## src/rtl/rvfi_retire_compare_pkg.sv

```systemverilog
// ---------------------------------------------------------------------------
// rvfi_retire_compare_pkg : shared types for the RVFI retirement comparator.
// Revision: 1.0
// Optional mem compare is enabled by RVFI_RETIRE_COMPARE_MEM_EN.
// ---------------------------------------------------------------------------
`default_nettype none

package rvfi_retire_compare_pkg;

  // Entries are sized for the widest supported XLEN; narrower inputs are zero-extended.
  localparam int MAX_XLEN = 64;

  typedef enum logic [3:0] {
    FC_NONE     = 4'd0,
    FC_ORDER    = 4'd1,
    FC_PC       = 4'd2,
    FC_INSN     = 4'd3,
    FC_TRAP     = 4'd4,
    FC_RD       = 4'd5,
    FC_MEM      = 4'd6,
    FC_OVERFLOW = 4'd7,
    FC_TIMEOUT  = 4'd8
  } fail_code_e;

  typedef enum logic [1:0] {
    ST_IDLE = 2'd0,
    ST_RUN  = 2'd1,
    ST_FAIL = 2'd2
  } state_e;

  typedef struct packed {
    logic [63:0]         order;
    logic [MAX_XLEN-1:0] pc;
    logic [31:0]         insn;
    logic [4:0]          rd_addr;
    logic [MAX_XLEN-1:0] rd_wdata;
    logic                trap;
`ifdef RVFI_RETIRE_COMPARE_MEM_EN
    logic [MAX_XLEN-1:0]   mem_addr;
    logic [MAX_XLEN-1:0]   mem_wdata;
    logic [MAX_XLEN/8-1:0] mem_wmask;
`endif
  } entry_t;

  // First differing field in priority order; FC_NONE when the pair matches.
  function automatic fail_code_e compare_entries(input entry_t d, input entry_t r);
    fail_code_e code;
`ifdef RVFI_RETIRE_COMPARE_MEM_EN
    logic mem_diff;
    mem_diff = (d.mem_addr != r.mem_addr) || (d.mem_wmask != r.mem_wmask);
    for (int b = 0; b < MAX_XLEN / 8; b++) begin
      if (d.mem_wmask[b] && (d.mem_wdata[8*b +: 8] != r.mem_wdata[8*b +: 8])) begin
        mem_diff = 1'b1;
      end
    end
`endif
    code = FC_NONE;
    if (d.order != r.order) begin
      code = FC_ORDER;
    end else if (d.pc != r.pc) begin
      code = FC_PC;
    end else if (d.insn != r.insn) begin
      code = FC_INSN;
    end else if (d.trap != r.trap) begin
      code = FC_TRAP;
    end else if ((d.rd_addr != r.rd_addr) ||
                 ((d.rd_addr != 5'd0) && (d.rd_wdata != r.rd_wdata))) begin
      code = FC_RD;
    end
`ifdef RVFI_RETIRE_COMPARE_MEM_EN
    else if (mem_diff) begin
      code = FC_MEM;
    end
`endif
    return code;
  endfunction

endpackage

`default_nettype wire

```

## src/rtl/rvfi_retire_compare_if.sv

```systemverilog
// ---------------------------------------------------------------------------
// rvfi_retire_compare_if : DUT/reference retirement streams and checker results.
// Revision: 1.0   (mem fields present with RVFI_RETIRE_COMPARE_MEM_EN)
// ---------------------------------------------------------------------------
`default_nettype none

interface rvfi_retire_compare_if #(
  parameter int XLEN  = 32,
  parameter int CNT_W = 32
);
  import rvfi_retire_compare_pkg::*;

  logic            dut_valid;
  logic [63:0]     dut_order;
  logic [XLEN-1:0] dut_pc;
  logic [31:0]     dut_insn;
  logic [4:0]      dut_rd_addr;
  logic [XLEN-1:0] dut_rd_wdata;
  logic            dut_trap;

  logic            ref_valid;
  logic [63:0]     ref_order;
  logic [XLEN-1:0] ref_pc;
  logic [31:0]     ref_insn;
  logic [4:0]      ref_rd_addr;
  logic [XLEN-1:0] ref_rd_wdata;
  logic            ref_trap;

`ifdef RVFI_RETIRE_COMPARE_MEM_EN
  logic [XLEN-1:0]   dut_mem_addr;
  logic [XLEN-1:0]   dut_mem_wdata;
  logic [XLEN/8-1:0] dut_mem_wmask;
  logic [XLEN-1:0]   ref_mem_addr;
  logic [XLEN-1:0]   ref_mem_wdata;
  logic [XLEN/8-1:0] ref_mem_wmask;
`endif

  logic             cmp_valid;
  logic             cmp_pass;
  logic             fail;
  fail_code_e       fail_code;
  logic [63:0]      fail_order;
  logic [CNT_W-1:0] checked_cnt;

  modport master (
    output dut_valid, dut_order, dut_pc, dut_insn, dut_rd_addr, dut_rd_wdata, dut_trap,
    output ref_valid, ref_order, ref_pc, ref_insn, ref_rd_addr, ref_rd_wdata, ref_trap,
`ifdef RVFI_RETIRE_COMPARE_MEM_EN
    output dut_mem_addr, dut_mem_wdata, dut_mem_wmask,
    output ref_mem_addr, ref_mem_wdata, ref_mem_wmask,
`endif
    input  cmp_valid, cmp_pass, fail, fail_code, fail_order, checked_cnt
  );

  modport slave (
    input  dut_valid, dut_order, dut_pc, dut_insn, dut_rd_addr, dut_rd_wdata, dut_trap,
    input  ref_valid, ref_order, ref_pc, ref_insn, ref_rd_addr, ref_rd_wdata, ref_trap,
`ifdef RVFI_RETIRE_COMPARE_MEM_EN
    input  dut_mem_addr, dut_mem_wdata, dut_mem_wmask,
    input  ref_mem_addr, ref_mem_wdata, ref_mem_wmask,
`endif
    output cmp_valid, cmp_pass, fail, fail_code, fail_order, checked_cnt
  );

endinterface

`default_nettype wire

```

## src/rtl/rvfi_retire_fifo.sv

```systemverilog
// ---------------------------------------------------------------------------
// rvfi_retire_fifo : show-ahead FIFO of retirement entries; push on full is
// accepted when a pop happens in the same cycle.   Revision: 1.0
// ---------------------------------------------------------------------------
`default_nettype none

module rvfi_retire_fifo #(
  parameter type T     = logic,
  parameter int  DEPTH = 8
) (
  input  logic clk,
  input  logic reset_n,
  input  logic push,
  input  T     push_data,
  input  logic pop,
  output T     head,
  output logic full,
  output logic empty
);

  localparam int AW = $clog2(DEPTH);

  // Extra pointer bit distinguishes full from empty.
  logic [AW:0] wr_ptr;
  logic [AW:0] rd_ptr;
  T            mem [DEPTH];
  logic        do_push;
  logic        do_pop;

  assign empty   = (wr_ptr == rd_ptr);
  assign full    = (wr_ptr[AW] != rd_ptr[AW]) && (wr_ptr[AW-1:0] == rd_ptr[AW-1:0]);
  assign do_pop  = pop && !empty;
  assign do_push = push && (!full || do_pop);
  assign head    = mem[rd_ptr[AW-1:0]];

  always_ff @(posedge clk or negedge reset_n) begin
    if (!reset_n) begin
      wr_ptr <= '0;
      rd_ptr <= '0;
    end else begin
      if (do_push) wr_ptr <= wr_ptr + (AW+1)'(1);
      if (do_pop)  rd_ptr <= rd_ptr + (AW+1)'(1);
    end
  end

  always_ff @(posedge clk) begin
    if (do_push) mem[wr_ptr[AW-1:0]] <= push_data;
  end

endmodule

`default_nettype wire

```

## src/rtl/rvfi_retire_compare.sv

```systemverilog
// ---------------------------------------------------------------------------
// rvfi_retire_compare : pairs DUT and reference retirements in order and
// latches the first divergence, overflow or stall.   Revision: 1.0
// Optional mem compare: define RVFI_RETIRE_COMPARE_MEM_EN.
// ---------------------------------------------------------------------------
`default_nettype none

module rvfi_retire_compare
  import rvfi_retire_compare_pkg::*;
#(
  parameter int XLEN           = 32,
  parameter int DEPTH          = 8,
  parameter int TIMEOUT_CYCLES = 1024,
  parameter int CNT_W          = 32
) (
  input  logic                 clk,
  input  logic                 reset_n,
  rvfi_retire_compare_if.slave bus
);

  localparam int TMO_W = $clog2(TIMEOUT_CYCLES + 1);

  state_e     state;
  logic [TMO_W-1:0] tmo_cnt;
  entry_t     dut_entry, ref_entry, dut_head, ref_head;
  logic       dut_full, dut_empty, ref_full, ref_empty;
  logic       dut_push, ref_push, pop, running;
  logic       mismatch, overflow, one_sided, timeout;
  fail_code_e cmp_code;

  always_comb begin
    dut_entry          = '0;
    dut_entry.order    = bus.dut_order;
    dut_entry.pc       = MAX_XLEN'(bus.dut_pc);
    dut_entry.insn     = bus.dut_insn;
    dut_entry.rd_addr  = bus.dut_rd_addr;
    dut_entry.rd_wdata = MAX_XLEN'(bus.dut_rd_wdata);
    dut_entry.trap     = bus.dut_trap;
    ref_entry          = '0;
    ref_entry.order    = bus.ref_order;
    ref_entry.pc       = MAX_XLEN'(bus.ref_pc);
    ref_entry.insn     = bus.ref_insn;
    ref_entry.rd_addr  = bus.ref_rd_addr;
    ref_entry.rd_wdata = MAX_XLEN'(bus.ref_rd_wdata);
    ref_entry.trap     = bus.ref_trap;
`ifdef RVFI_RETIRE_COMPARE_MEM_EN
    dut_entry.mem_addr  = MAX_XLEN'(bus.dut_mem_addr);
    dut_entry.mem_wdata = MAX_XLEN'(bus.dut_mem_wdata);
    dut_entry.mem_wmask = (MAX_XLEN/8)'(bus.dut_mem_wmask);
    ref_entry.mem_addr  = MAX_XLEN'(bus.ref_mem_addr);
    ref_entry.mem_wdata = MAX_XLEN'(bus.ref_mem_wdata);
    ref_entry.mem_wmask = (MAX_XLEN/8)'(bus.ref_mem_wmask);
`endif
  end

  assign running   = (state == ST_RUN);
  assign dut_push  = bus.dut_valid && (state != ST_FAIL);
  assign ref_push  = bus.ref_valid && (state != ST_FAIL);
  assign pop       = running && !dut_empty && !ref_empty;
  assign cmp_code  = compare_entries(dut_head, ref_head);
  assign mismatch  = pop && (cmp_code != FC_NONE);
  // Both FIFOs pop together, so a push onto a full FIFO is only illegal when no pair pops.
  assign overflow  = running && !pop &&
                     ((bus.dut_valid && dut_full) || (bus.ref_valid && ref_full));
  assign one_sided = running && (dut_empty != ref_empty);
  assign timeout   = one_sided && (tmo_cnt == TMO_W'(TIMEOUT_CYCLES - 1));

  rvfi_retire_fifo #(.T(entry_t), .DEPTH(DEPTH)) u_dut_fifo (
    .clk       (clk),
    .reset_n   (reset_n),
    .push      (dut_push),
    .push_data (dut_entry),
    .pop       (pop),
    .head      (dut_head),
    .full      (dut_full),
    .empty     (dut_empty)
  );

  rvfi_retire_fifo #(.T(entry_t), .DEPTH(DEPTH)) u_ref_fifo (
    .clk       (clk),
    .reset_n   (reset_n),
    .push      (ref_push),
    .push_data (ref_entry),
    .pop       (pop),
    .head      (ref_head),
    .full      (ref_full),
    .empty     (ref_empty)
  );

  always_ff @(posedge clk or negedge reset_n) begin
    if (!reset_n) begin
      state           <= ST_IDLE;
      tmo_cnt         <= '0;
      bus.cmp_valid   <= 1'b0;
      bus.cmp_pass    <= 1'b0;
      bus.fail        <= 1'b0;
      bus.fail_code   <= FC_NONE;
      bus.fail_order  <= '0;
      bus.checked_cnt <= '0;
    end else begin
      bus.cmp_valid <= pop;
      bus.cmp_pass  <= pop && !mismatch;
      if (pop && !mismatch && (bus.checked_cnt != '1)) begin
        bus.checked_cnt <= bus.checked_cnt + CNT_W'(1);
      end
      tmo_cnt <= one_sided ? tmo_cnt + TMO_W'(1) : '0;
      case (state)
        ST_IDLE: begin
          if (dut_push || ref_push) state <= ST_RUN;
        end
        ST_RUN: begin
          if (mismatch) begin
            state          <= ST_FAIL;
            bus.fail       <= 1'b1;
            bus.fail_code  <= cmp_code;
            bus.fail_order <= dut_head.order;
          end else if (overflow) begin
            state          <= ST_FAIL;
            bus.fail       <= 1'b1;
            bus.fail_code  <= FC_OVERFLOW;
            bus.fail_order <= dut_empty ? 64'd0 : dut_head.order;
          end else if (timeout) begin
            state          <= ST_FAIL;
            bus.fail       <= 1'b1;
            bus.fail_code  <= FC_TIMEOUT;
            bus.fail_order <= 64'd0;
          end
        end
        default: state <= ST_FAIL;
      endcase
    end
  end

endmodule

`default_nettype wire

```

## src/flat_wrapper.sv

```systemverilog
// flat-port wrapper written by rule: the top's interface ports become plain ports
module rvfi_retire_compare_flat import rvfi_retire_compare_pkg::*;
#(
  parameter int XLEN           = 32,
  parameter int DEPTH          = 8,
  parameter int TIMEOUT_CYCLES = 1024,
  parameter int CNT_W          = 32
)
  (clk, reset_n, bus_dut_valid, bus_dut_order, bus_dut_pc, bus_dut_insn, bus_dut_rd_addr, bus_dut_rd_wdata, bus_dut_trap, bus_ref_valid, bus_ref_order, bus_ref_pc, bus_ref_insn, bus_ref_rd_addr, bus_ref_rd_wdata, bus_ref_trap, bus_cmp_valid, bus_cmp_pass, bus_fail, bus_fail_code, bus_fail_order, bus_checked_cnt);
  rvfi_retire_compare_if #(.XLEN(XLEN), .CNT_W(CNT_W)) bus_i ();
  input  logic clk;
  input  logic reset_n;
  input wire logic [$bits(bus_i.dut_valid)-1:0] bus_dut_valid;
  input wire logic [$bits(bus_i.dut_order)-1:0] bus_dut_order;
  input wire logic [$bits(bus_i.dut_pc)-1:0] bus_dut_pc;
  input wire logic [$bits(bus_i.dut_insn)-1:0] bus_dut_insn;
  input wire logic [$bits(bus_i.dut_rd_addr)-1:0] bus_dut_rd_addr;
  input wire logic [$bits(bus_i.dut_rd_wdata)-1:0] bus_dut_rd_wdata;
  input wire logic [$bits(bus_i.dut_trap)-1:0] bus_dut_trap;
  input wire logic [$bits(bus_i.ref_valid)-1:0] bus_ref_valid;
  input wire logic [$bits(bus_i.ref_order)-1:0] bus_ref_order;
  input wire logic [$bits(bus_i.ref_pc)-1:0] bus_ref_pc;
  input wire logic [$bits(bus_i.ref_insn)-1:0] bus_ref_insn;
  input wire logic [$bits(bus_i.ref_rd_addr)-1:0] bus_ref_rd_addr;
  input wire logic [$bits(bus_i.ref_rd_wdata)-1:0] bus_ref_rd_wdata;
  input wire logic [$bits(bus_i.ref_trap)-1:0] bus_ref_trap;
  output wire logic [$bits(bus_i.cmp_valid)-1:0] bus_cmp_valid;
  output wire logic [$bits(bus_i.cmp_pass)-1:0] bus_cmp_pass;
  output wire logic [$bits(bus_i.fail)-1:0] bus_fail;
  output wire logic [$bits(bus_i.fail_code)-1:0] bus_fail_code;
  output wire logic [$bits(bus_i.fail_order)-1:0] bus_fail_order;
  output wire logic [$bits(bus_i.checked_cnt)-1:0] bus_checked_cnt;
  assign bus_i.dut_valid = bus_dut_valid;
  assign bus_i.dut_order = bus_dut_order;
  assign bus_i.dut_pc = bus_dut_pc;
  assign bus_i.dut_insn = bus_dut_insn;
  assign bus_i.dut_rd_addr = bus_dut_rd_addr;
  assign bus_i.dut_rd_wdata = bus_dut_rd_wdata;
  assign bus_i.dut_trap = bus_dut_trap;
  assign bus_i.ref_valid = bus_ref_valid;
  assign bus_i.ref_order = bus_ref_order;
  assign bus_i.ref_pc = bus_ref_pc;
  assign bus_i.ref_insn = bus_ref_insn;
  assign bus_i.ref_rd_addr = bus_ref_rd_addr;
  assign bus_i.ref_rd_wdata = bus_ref_rd_wdata;
  assign bus_i.ref_trap = bus_ref_trap;
  assign bus_cmp_valid = bus_i.cmp_valid;
  assign bus_cmp_pass = bus_i.cmp_pass;
  assign bus_fail = bus_i.fail;
  assign bus_fail_code = bus_i.fail_code;
  assign bus_fail_order = bus_i.fail_order;
  assign bus_checked_cnt = bus_i.checked_cnt;
  rvfi_retire_compare #(.XLEN(XLEN), .DEPTH(DEPTH), .TIMEOUT_CYCLES(TIMEOUT_CYCLES), .CNT_W(CNT_W)) u_core (.clk(clk), .reset_n(reset_n), .bus(bus_i));
endmodule
```

## config.mk

```make
export PLATFORM = asap7
export DESIGN_NAME = rvfi_retire_compare_flat
export DESIGN_NICKNAME = d
export VERILOG_FILES = /design/src/rtl/rvfi_retire_compare_pkg.sv /design/src/rtl/rvfi_retire_compare_if.sv /design/src/rtl/rvfi_retire_fifo.sv /design/src/rtl/rvfi_retire_compare.sv /design/src/flat_wrapper.sv
export SDC_FILE = /design/constraint.sdc
export NUM_CORES = 2
export LEC_CHECK = 0
export BUFFER_PORTS_ARGS = -buffer_cell BUFx2_ASAP7_75t_R
export CORE_MARGIN = 0.75
export CORE_UTILIZATION = 35
export CORNER = TC
export DETAILED_ROUTE_END_ITERATION = 12
export MAX_ROUTING_LAYER = M5
export PLACE_DENSITY = 0.62
export REMOVE_ABC_BUFFERS = 1
export SLEW_MARGIN = 20
export SYNTH_ARGS = -nofsm -noshare
export SYNTH_HDL_FRONTEND = slang
export SYNTH_HIERARCHICAL = 1
export SYNTH_MINIMUM_KEEP_SIZE = 0
export SYNTH_SLANG_ARGS = --single-unit
export TNS_END_PERCENT = 10
```

## constraint.sdc

```tcl
# times in ps, capacitances in fF
create_clock -name clk -period 1480 [get_ports clk]
set_input_delay 74 -clock clk [delete_from_list [all_inputs] [get_ports clk]]
set_output_delay 74 -clock clk [all_outputs]
set_load 0.5 [all_outputs]
```

## asap7_excerpts/config.mk

```make
# Some lines of asap7/config.mk
# The design's config.mk overrides what is set with ?=.
export DONT_USE_CELLS          = *x1p*_ASAP7* *xp*_ASAP7*
export DONT_USE_CELLS          += SDF* ICG*
export IO_PLACER_H             ?= M4
export IO_PLACER_V             ?= M5
export MIN_ROUTING_LAYER       ?= M2
export MIN_CLK_ROUTING_LAYER   ?= M4
export MAX_ROUTING_LAYER       ?= M7
```

## asap7_excerpts/tech.lef

```lef
# Some lines of asap7/lef/asap7_tech_1x_201209.lef
LAYER M2
  TYPE ROUTING ;
  DIRECTION HORIZONTAL ;
  WIDTH 0.018 ;
  PITCH 0.045 0.036 ;
END M2
LAYER M3
  TYPE ROUTING ;
  DIRECTION VERTICAL ;
  PITCH 0.036 ;
  WIDTH 0.018 ;
END M3
LAYER M4
  TYPE ROUTING ;
  DIRECTION HORIZONTAL ;
  PITCH 0.048 ;
  WIDTH 0.024 ;
END M4
LAYER M5
  TYPE ROUTING ;
  DIRECTION VERTICAL ;
  PITCH 0.048 ;
  WIDTH 0.024 ;
END M5
LAYER M6
  TYPE ROUTING ;
  DIRECTION HORIZONTAL ;
  PITCH 0.064 ;
  WIDTH 0.032 ;
END M6
LAYER M7
  TYPE ROUTING ;
  DIRECTION VERTICAL ;
  PITCH 0.064 ;
  WIDTH 0.032 ;
  TYPE ROUTING ;
  DIRECTION VERTICAL ;
END M7
# Some lines of asap7/lef/asap7sc7p5t_28_R_1x_220121a.lef
SITE asap7sc7p5t
  CLASS CORE ;
  SIZE 0.054 BY 0.270 ;
END asap7sc7p5t
```

## asap7_excerpts/setRC.tcl

```tcl
# Some lines of asap7/setRC.tcl
# Resistance in kohm and capacitance in fF, per um of wire. Final timing uses extracted values instead.
set_layer_rc -layer M2 -resistance 4.62311E-02 -capacitance 1.84542E-01
set_layer_rc -layer M3 -resistance 3.63251E-02 -capacitance 1.53955E-01
set_layer_rc -layer M4 -resistance 2.03083E-02 -capacitance 1.89434E-01
set_layer_rc -layer M5 -resistance 1.93005E-02 -capacitance 1.71593E-01
set_layer_rc -layer M6 -resistance 1.18619E-02 -capacitance 1.76146E-01
set_layer_rc -layer M7 -resistance 1.25311E-02 -capacitance 1.47030E-01
set_wire_rc -signal -resistance 3.23151E-02 -capacitance 1.73323E-01
set_wire_rc -clock -resistance 5.13971E-02 -capacitance 1.44549E-01
```

## asap7_excerpts/cells.lib

```liberty
/* An excerpt, not the whole library; the values are those that the flow read. It holds, for a
   selection of cell families, the type with the most total area after synthesis. It also covers
   part of the worst setup path after synthesis. Some of that path's arcs have their delay table,
   with only the index points near the path's slews and loads. Of an arc's conditions, only those
   that set its delay on the path are kept. Further tables are examples, with their first few index
   points only. Units and nominal conditions, the same in each file, are given once. Everything else
   is left out. */
/* asap7/lib/NLDM/asap7sc7p5t_AO_RVT_TT_nldm_211120.lib.gz */
library (asap7sc7p5t_AO_RVT_TT_nldm_211120) {
  delay_model : table_lookup;
  capacitive_load_unit (1,ff);
  leakage_power_unit : "1pW";
  time_unit : "1ps";
  voltage_unit : "1V";
  nom_temperature : 25;
  nom_voltage : 0.7;
  operating_conditions (PVT_0P7V_25C) {
    process : 1;
    temperature : 25;
    voltage : 0.7;
  }
  lu_table_template (delay_template_7x7_x1) {
    variable_1 : input_net_transition;
    variable_2 : total_output_net_capacitance;
  }
  power_lut_template (power_template_7x7_x1) {
    variable_1 : input_transition_time;
    variable_2 : total_output_net_capacitance;
  }
  cell (AO21x1_ASAP7_75t_R) {
    area : 0.08748;
    leakage_power () {
      value : 121.333;
    }
    pin (Y) {
      direction : output;
      function : "(A1 * A2) + (B)";
      internal_power () {
        related_pin : "B";
        when : "(!A1 * !A2)";
        rise_power (power_template_7x7_x1) {
          index_1 ("5, 10, 20");
          index_2 ("0.72, 1.44");
          values ( \
            "0.101072, 0.105126", \
            "0.096912, 0.100737", \
            "0.092836, 0.0960597" \
          );
        }
      }
    }
    pin (A1) {
      direction : input;
      capacitance : 0.556025;
    }
    pin (A2) {
      direction : input;
      capacitance : 0.57002;
    }
    pin (B) {
      direction : input;
      capacitance : 0.570737;
    }
  }
  cell (AO22x1_ASAP7_75t_R) {
    area : 0.13122;
    pin (Y) {
      direction : output;
      function : "(A1 * A2) + (B1 * B2)";
      timing () {
        related_pin : "A2";
        timing_sense : positive_unate;
        timing_type : combinational;
        when : "(A1 * !B1 * B2)";
        cell_rise (delay_template_7x7_x1) {
          index_1 ("10, 20");
          index_2 ("0.72, 1.44");
          values ( \
            "22.9466, 26.574", \
            "26.2418, 29.8596" \
          );
        }
      }
    }
    pin (A1) {
      direction : input;
      capacitance : 0.373286;
    }
    pin (A2) {
      direction : input;
      capacitance : 0.408576;
    }
    pin (B1) {
      direction : input;
      capacitance : 0.396932;
    }
    pin (B2) {
      direction : input;
      capacitance : 0.423442;
    }
  }
}
/* asap7/lib/NLDM/asap7sc7p5t_INVBUF_RVT_TT_nldm_220122.lib.gz */
library (asap7sc7p5t_INVBUF_RVT_TT_nldm_211120) {
  lu_table_template (delay_template_7x7_x1) {
    variable_1 : input_net_transition;
    variable_2 : total_output_net_capacitance;
  }
  cell (BUFx3_ASAP7_75t_R) {
    area : 0.08748;
    pin (Y) {
      direction : output;
      function : "A";
      timing () {
        related_pin : "A";
        timing_sense : positive_unate;
        timing_type : combinational;
        cell_rise (delay_template_7x7_x1) {
          index_1 ("5, 10, 20, 40, 80");
          index_2 ("2.88, 5.76");
          values ( \
            "17.743, 21.9643", \
            "19.5031, 23.7218", \
            "22.7706, 26.961", \
            "28.069, 32.3295", \
            "35.2581, 39.5581" \
          );
        }
      }
    }
    pin (A) {
      direction : input;
      capacitance : 0.62959;
    }
  }
  cell (INVx1_ASAP7_75t_R) {
    area : 0.04374;
    leakage_power () {
      value : 51.1588;
    }
    pin (Y) {
      direction : output;
      function : "!A";
    }
    pin (A) {
      direction : input;
      capacitance : 0.619928;
    }
  }
}
/* asap7/lib/NLDM/asap7sc7p5t_OA_RVT_TT_nldm_211120.lib.gz */
library (asap7sc7p5t_OA_RVT_TT_nldm_211120) {
  lu_table_template (delay_template_7x7_x1) {
    variable_1 : input_net_transition;
    variable_2 : total_output_net_capacitance;
  }
  cell (OA211x2_ASAP7_75t_R) {
    area : 0.11664;
    leakage_power () {
      value : 158.446;
    }
    pin (Y) {
      direction : output;
      function : "(A1 * B * C) + (A2 * B * C)";
      timing () {
        related_pin : "B";
        timing_sense : positive_unate;
        timing_type : combinational;
        when : "(A1 * A2 * C)";
        cell_fall (delay_template_7x7_x1) {
          index_1 ("10, 20");
          index_2 ("1.44, 2.88");
          values ( \
            "36.8354, 40.8781", \
            "40.1358, 44.159" \
          );
        }
      }
    }
    pin (A1) {
      direction : input;
      capacitance : 0.488092;
    }
    pin (A2) {
      direction : input;
      capacitance : 0.516908;
    }
    pin (B) {
      direction : input;
      capacitance : 0.393812;
    }
    pin (C) {
      direction : input;
      capacitance : 0.404454;
    }
  }
}
/* asap7/lib/NLDM/asap7sc7p5t_SEQ_RVT_TT_nldm_220123.lib */
library (asap7sc7p5t_SEQ_RVT_TT_nldm_220123) {
  lu_table_template (delay_template_7x7) {
    variable_1 : input_net_transition;
    variable_2 : total_output_net_capacitance;
  }
  power_lut_template (passive_power_template_7x1) {
    variable_1 : input_transition_time;
  }
  cell (DFFASRHQNx1_ASAP7_75t_R) {
    area : 0.37908;
    pin (QN) {
      direction : output;
      function : "IQN";
      timing () {
        related_pin : "CLK";
        timing_sense : non_unate;
        timing_type : rising_edge;
        cell_rise (delay_template_7x7) {
          index_1 ("5, 10");
          index_2 ("0.72, 1.44");
          values ( \
            "51.286, 56.4726", \
            "53.0107, 58.1956" \
          );
        }
      }
    }
    pin (CLK) {
      direction : input;
      capacitance : 0.462899;
    }
    pin (D) {
      direction : input;
      capacitance : 0.561679;
    }
    pin (RESETN) {
      direction : input;
      capacitance : 0.73979;
    }
    pin (SETN) {
      direction : input;
      capacitance : 1.07945;
    }
    ff (IQN,IQNN) {
      clear : "!SETN";
      clocked_on : "CLK";
      next_state : "!D";
      preset : "!RESETN";
    }
  }
  cell (DFFHQNx1_ASAP7_75t_R) {
    area : 0.2916;
    leakage_power () {
      value : 229.737;
    }
    pin (QN) {
      direction : output;
      function : "IQN";
    }
    pin (CLK) {
      direction : input;
      capacitance : 0.474736;
      internal_power () {
        when : "(!D * !QN)";
        fall_power (passive_power_template_7x1) {
          index_1 ("5, 10, 20");
          values ( \
            "0.573837, 0.570405, 0.564506" \
          );
        }
      }
    }
    pin (D) {
      direction : input;
      capacitance : 0.558822;
    }
    ff (IQN,IQNN) {
      clocked_on : "CLK";
      next_state : "!D";
    }
  }
}
/* asap7/lib/NLDM/asap7sc7p5t_SIMPLE_RVT_TT_nldm_211120.lib.gz */
library (asap7sc7p5t_SIMPLE_RVT_TT_nldm_211120) {
  lu_table_template (delay_template_7x7_x1) {
    variable_1 : input_net_transition;
    variable_2 : total_output_net_capacitance;
  }
  cell (OR4x1_ASAP7_75t_R) {
    area : 0.10206;
    pin (Y) {
      direction : output;
      function : "(A) + (B) + (C) + (D)";
      timing () {
        related_pin : "D";
        timing_sense : positive_unate;
        timing_type : combinational;
        cell_fall (delay_template_7x7_x1) {
          index_1 ("5, 10");
          index_2 ("0.72, 1.44");
          values ( \
            "36.674, 40.7448", \
            "37.6846, 41.7428" \
          );
        }
      }
    }
    pin (A) {
      direction : input;
      capacitance : 0.596175;
    }
    pin (B) {
      direction : input;
      capacitance : 0.551855;
    }
    pin (C) {
      direction : input;
      capacitance : 0.547777;
    }
    pin (D) {
      direction : input;
      capacitance : 0.567232;
    }
  }
}
```

# == Yosys cells after proc, flatten, opt, wreduce, memory -nomap -nowiden ==
# Memory sizes are Yosys's and may differ from the RTL's.
# Index checks and enable logic that the tools add are counted.
# word_totals
in_bits,336
memories,2
wordCells,101
ramBits,2656
register_bits,132
# mem_list
memory,words,width,rd,rd_clocked_by_memory_dff,write_ports,line_no,rtl
u_core.u_dut_fifo.mem,8,166,1,0,1,rvfi_retire_fifo.sv:26,T mem [DEPTH];
u_core.u_ref_fifo.mem,8,166,1,0,1,rvfi_retire_fifo.sv:26,
# classes
add_sub_neg,6
mux,25
n_reduce_logical,37
n_eq_ne,19
# op_table
operator,count
$mux W64,4
$ne A64 B64 Y1,3
$add A32 B1 Y32 const B,1
$ne A32 B32 Y1,1
$ne A32 B32 Y1 const B,1
$mux W4,7
$logic_and A1 B1 Y1,20
$add A4 B1 Y4 const B,4
$add A11 B1 Y11 const B,1
$eq A11 B10 Y1 const B,1
$mux W11,1
$eq A4 B4 Y1,2
$mux W2,4
$mux W1,7
$eq A3 B3 Y1,2
$logic_not A1 Y1,6
$logic_or A1 B1 Y1,5
$ne A5 B5 Y1,1
$reduce_bool A5 Y1,1
$ne A1 B1 Y1,4
$ne A4 B4 Y1 const B,1
$pmux W2 S2,1
$reduce_and A2 Y1,2
$reduce_bool A4 Y1,1
other kinds (6),6

# == Longest topological paths before layout ==
# An unclocked memory read counts as a cell.
# depth
word_depth,14
depth_mapped,19

# == Hierarchy ==
# The synthesis kept the hierarchy.
# by_module_without_submodules
module,instances,cells_per_inst,area_per_inst_um2
rvfi_retire_fifo at u_core.u_ref_fifo,1,10459,1286.116
rvfi_retire_fifo at u_core.u_dut_fifo,1,10459,1282.515
rvfi_retire_compare,1,788,121.072

# == Worst setup path after synthesis ==
# No wires, ideal clock.
# synth_path
path_kind,reg2reg
start,reg u_core.u_ref_fifo.rd_ptr[1]
end,"reg, netlist name u_core/bus.fail_order[36]"
t_arrival_ps,647.5
required_time_ps,1459.7
path_slack_ps,812.1
period_less_slack_ps,667.9
path_stages_with_launch,20
setup_time_ps,20.3
path_cell_list,DFFASRHQNx1 > BUFx3 > BUFx2 > BUFx2 > BUFx2 > NAND2x1 > OA211x2 > OR3x1 > OA21x2 > XOR2x2 > OR4x1 > OR5x1 > OR5x1 > OR3x1 > OR3x1 > OR5x1 > NAND2x1 > BUFx3 > BUFx3 > AO22x1
# synth_lines
element,line_no,rtl
"start, declared",rvfi_retire_fifo.sv:25,logic [AW:0] rd_ptr;
"start signal, assigned",rvfi_retire_fifo.sv:42,if (do_pop) rd_ptr <= rd_ptr + (AW+1)'(1);

# == Worst setup path after layout ==
# layout_path
start,reg u_core.u_ref_fifo.rd_ptr[0]
end,"reg, netlist name u_core/bus.fail_order[3]"
# layout_between
elab_chain_cells,13
word_cells_on_any_way,33
# layout_rtl
element,line_no,rtl
$mem_v2 Z8 W166,-,
$ne A64 B64 Y1,rvfi_retire_compare_pkg.sv:67,((d.rd_addr != 5'd0) && (d.rd_wdata != r.rd_wdata))) begin
$logic_and A1 B1 Y1,rvfi_retire_compare_pkg.sv:67,
$logic_or A1 B1 Y1,rvfi_retire_compare_pkg.sv:66,end else if ((d.rd_addr != r.rd_addr) ||
$mux W3,rvfi_retire_compare_pkg.sv:66,
$mux W4,rvfi_retire_compare_pkg.sv:64,end else if (d.trap != r.trap) begin
$mux W4,rvfi_retire_compare_pkg.sv:62,end else if (d.insn != r.insn) begin
$mux W4,rvfi_retire_compare_pkg.sv:60,end else if (d.pc != r.pc) begin
$mux W4,rvfi_retire_compare_pkg.sv:58,if (d.order != r.order) begin
$reduce_bool A4 Y1,rvfi_retire_compare.sv:61,assign mismatch = pop && (cmp_code != FC_NONE);
$logic_and A1 B1 Y1,rvfi_retire_compare.sv:61,
$reduce_bool A3 Y1 (no line),-,
$reduce_and A2 Y1 (no line),-,
# Parallel ways exist; a longest one is shown, timed or not.
# A chain may end at the register's enable or synchronous reset.

# == Cells and area after synthesis, for the excerpt's cell types ==
# synth_cells_by_type
cell,count,area_um2
DFFHQNx1,3680,1073.088
AO21x1,4585,401.096
OA211x2,1381,161.080
INVx1,2911,127.327
DFFASRHQNx1,132,50.039
BUFx3,440,38.491
AO22x1,70,9.185
OR4x1,53,5.409
other types (32),8454,823.989
total,21706,2689.704

# == Worst setup path after synthesis, arc by arc ==
# No wires, ideal clock.
# synth_path_start
path_kind,reg2reg
launch_clk_at_ps,0.0
# synth_path_arcs
cell,pins,edges,input_transition_ps,load_fF,arc_delay_ps
DFFASRHQNx1,CLK to QN,rise to rise,0.0,0.63,48.9
BUFx3,A to Y,rise to rise,18.2,4.18,24.1
BUFx2,A to Y,rise to rise,16.6,5.34,29.6
BUFx2,A to Y,rise to rise,27.2,5.34,32.7
BUFx2,A to Y,rise to rise,27.4,9.90,41.9
NAND2x1,A to Y,rise to fall,46.9,0.39,12.2
OA211x2,B to Y,fall to fall,11.3,0.55,34.8
OR3x1,B to Y,fall to fall,12.5,0.57,28.4
OA21x2,B to Y,fall to fall,11.1,0.96,18.1
XOR2x2,B to Y,fall to fall,9.9,0.57,25.4
OR4x1,D to Y,fall to fall,9.0,0.52,36.3
OR5x1,A to Y,fall to fall,12.6,0.47,36.5
OR5x1,D to Y,fall to fall,14.3,0.59,45.9
OR3x1,A to Y,fall to fall,15.2,2.91,37.9
OR3x1,B to Y,fall to fall,26.3,1.02,33.9
OR5x1,C to Y,fall to fall,14.2,2.59,55.3
NAND2x1,A to Y,fall to rise,29.5,2.77,27.7
BUFx3,A to Y,rise to rise,34.2,4.93,29.6
BUFx3,A to Y,rise to rise,19.2,4.04,24.2
AO22x1,A2 to Y,rise to rise,16.3,0.56,24.2
# synth_path_end
t_arrival_ps,647.5
required_time_ps,1459.7
path_slack_ps,812.1

==> metrics.yaml <==
die_w_um: 89.2
dieArea_um2: 7950
drc: 0
nets: 24151
outcome: "finished, violations left"
via_count: 201791
worst_slack_ps: 304
wl_m2_mm: 31.1
worst_path_max_delay_cell: "BUFx3"
drv_cap: 0
yosys_most_used_dff: "DFFHQNx1"
start_util_pct: 35.1
skew_ps: 18.1
synth_area_per_cell_um2: 0.124
area_growth_pct: 10.4
htreeDepth: 4
required_ps: 1597
placed_cell_area_um2: 2690
crit_path_max_fanout: 116
clk_pin_slew_ps: 18
yosysMostFrequentCell: "AO21x1"
first_global_vias: 170157
hp-class: "input port to register"
drive_gt1_share_pct: 25.8
whs_path_depth: 6
power.total_uw: 18400
finalCritPeriodShare_pct: 79.5
final_hold_viol_count: 0
grt-ovfl-total: 0
dp_hpwl_mm: 43.2
reg2regPathDepth: 16
ys_warn_count: 35
ctsHoldBuffers: 1857
r2r-start: "u_core/u_ref_fifo/rd_ptr[0]$_DFFE_PN0P_"
tightest_slew_ps: 336
setup_tns_ps: 0
crit_path_start_kind: "register"
grt_setup_unrepaired: "false"
critPathTopFamily: "simple AND/OR/NAND/NOR gates"
ff2ff_setup_slack_ps: 304
synth-seq-cells: 3812
multiInputGateArea_um2: 1280
critPathMaxStageDelay_ps: 88
drtAntennaViolNets: 0
insertion_delay_ps: 150
p_leak_uw: 2.48
viasPerCell: 8.03
wl_m3_mm: 36.8
min_period_ps: 1176
cts-root-buf: "BUFx24"
fill_cells: 36294
seq_area_um2: 1120
yosys.area.top_type: "DFFHQNx1"
post-place-ws_ps: 368
antenna_cells: 0
ir_worst_vdd_mv: 2.34
p_per_area_nw_per_um2: 6200
clock-sinks: 3812
die_height_um: 89.2
clockBufferDepth: 4
synth.distinct_cells: 40
seq_area_frac_synth_pct: 41.8
first_pass_iters: 4
synth_cells: 21706
slew_violations: 58
endpoint_kind: "register"
setup_viol: 0
synthTopCellsByArea: "DFFHQNx1, AO21x1, AOI21x1"
dr_wl_m4_mm: 7.86
netlist_top_cells_count: "AO21x1, DFFHQNx1, INVx1"
cts_tree: "done"
path_class: "register to register"
synthArstFlopShare_pct: 3.46
cts_setup_buffers: 0
coreArea_um2: 7670
track_usage_pct: 14.4
regToRegEndpoint: "u_core/bus.fail_order[3]$_DFFE_PN0P_"
slew_headroom_pct: -4.85
numCtsBuffers: 210
cp_cell_sequence: "BUFx6f, BUFx10, BUFx3, OA211x2, OR3x1, OA21x2, XOR2x2, OR4x1, OR5x1, OR4x1, OA21x2, OR3x1, OR5x1, NAND2x1, BUFx3, AO22x1"
violations: "max-slew violations"
path_buf_inv: 4
ios: 439
dr.first_iter.drc_count: 4894
portBuffers: 438
wl_per_cell_um: 3.06
min_to: "u_core/u_dut_fifo/mem[7][199]$_DFFE_PP_"
grt_pass1_wl_mm: 109
netlist.area_leader.share_pct: 39.9
rows: 324
grt_max_degree: 188
hp-start: "bus_dut_order[33]"
place.gp.congestion: 0.602
clock.fmax_mhz: 850
cp.arrival_ps: 1293
wl_mm: 76.8
fin_area_um2: 2970
syn-cell-area_um2: 2690
==> worst max-delay path by stage <==
| stage | cells after the start | to | start | slack [ps] |
|---|---|---|---|---|
| floorplan | 9 | u_core/u_dut_fifo/mem[4][0]$_DFFE_PP_ | u_core/u_dut_fifo/rd_ptr[1]$_DFFE_PN0P_ | -17112 |
| global placement | 15 | u_core/bus.fail_order[3]$_DFFE_PN0P_ | u_core/u_dut_fifo/rd_ptr[0]$_DFFE_PN0P_ | 375 |
| detailed placement | 16 | u_core/bus.fail_order[56]$_DFFE_PN0P_ | u_core/u_ref_fifo/rd_ptr[0]$_DFFE_PN0P_ | 368 |
| CTS | 16 | u_core/bus.fail_order[31]$_DFFE_PN0P_ | u_core/u_ref_fifo/rd_ptr[0]$_DFFE_PN0P_ | 344 |
| global route | 16 | u_core/bus.fail_order[34]$_DFFE_PN0P_ | u_core/u_ref_fifo/rd_ptr[0]$_DFFE_PN0P_ | 291 |
| finish | 16 | u_core/bus.fail_order[3]$_DFFE_PN0P_ | u_core/u_ref_fifo/rd_ptr[0]$_DFFE_PN0P_ | 304 |
==> metrics by stage <==
step | utilization [%] | hold slack [ps] | instances
CTS | 38.4 | 0.0181 | 25064
global placement | 35.0 | 64.6 | 22815
global route | 38.7 | 19.1 | 25128
detailed placement | 35.1 | 64.6 | 22819
floorplan | - | 52.8 | 20902
finish | 38.7 | 35.2 | 25128
==> layer usage <==
metal  part of all wire (%)  global-route usage [%]  vias to the layer above
M1                        -                       -                    75910
M2                       41                    28.0                   113088
M3                       48                    22.5                    12059
M4                       10                    2.23                      734
M5                      1.4                    1.05                        0
M6                        0                       -                        0
M7                        0                       -                        -
==> report_power, final <==
part,internal (uW),switching [uW]
Clock,1720,1150
Sequential,5630,939
Combinational,4750,4200
==> worst min-delay path, cell delays in order <==
cell and delay [ps]:
BUFx2 16, BUFx2 18, BUFx2 18, BUFx2 18, BUFx2 25, AO21x1 24
==> flip-flops by register name, summed over array words and instances (netlist names), 11 cells and up <==
name / cells
u_core/u_dut_fifo/mem: 1840
u_core/u_ref_fifo/mem: 1840
u_core/bus.fail_order: 64
u_core/bus.checked_cnt: 32
u_core/tmo_cnt: 11
==> placed cells by master, fill, tap and decap left out, types with 15 or more instances in the layout <==
cell type / n
NAND2x1: 1392
OR5x1: 21
BUFx6f: 102
DFFASRHQNx1: 132
BUFx3: 202
XOR2x2: 188
AOI21x1: 1842
XNOR2x2: 52
AND2x2: 21
AO22x1: 70
BUFx4f: 38
AO21x1: 4585
BUFx2: 2331
AND3x1: 953
OA21x2: 1383
OA211x2: 1381
OR3x1: 483
INVx1: 2907
TIEHIx1: 132
AND4x1: 15
INVx3: 28
DFFHQNx1: 3680
AO21x2: 20
BUFx10: 70
NOR2x1: 473
XNOR2x1: 18
TIELOx1: 1024
OR4x1: 53
BUFx24: 276
==> cell families (layout without fill, tap and decap cells) <==
kind of cell	count (synthesis)	count (layout)	synth area share, %
other	4	1156	0.00650
xor gates and xnor gates	258	258	1.55
AOI/OAI and AO/OA	9316	9316	34.7
and+or+nand+nor	3449	3449	11.3
buffers and inverters	4867	6000	10.6
DFF	3812	3812	41.8
==> final cells by class <==
class / instances / area share (%)
clock inverters: 48 / 0.260
multi-input cells: 13023 / 43.1
flip-flops and latches: 3812 / 37.8
repair buffers: 2701 / 7.89
clock buffers: 340 / 3.82
tie cells: 1156 / 1.70
inverters: 2911 / 4.29
well taps: 1137 / 1.12
No activity file was read; power rests on OpenSTA's default activity.
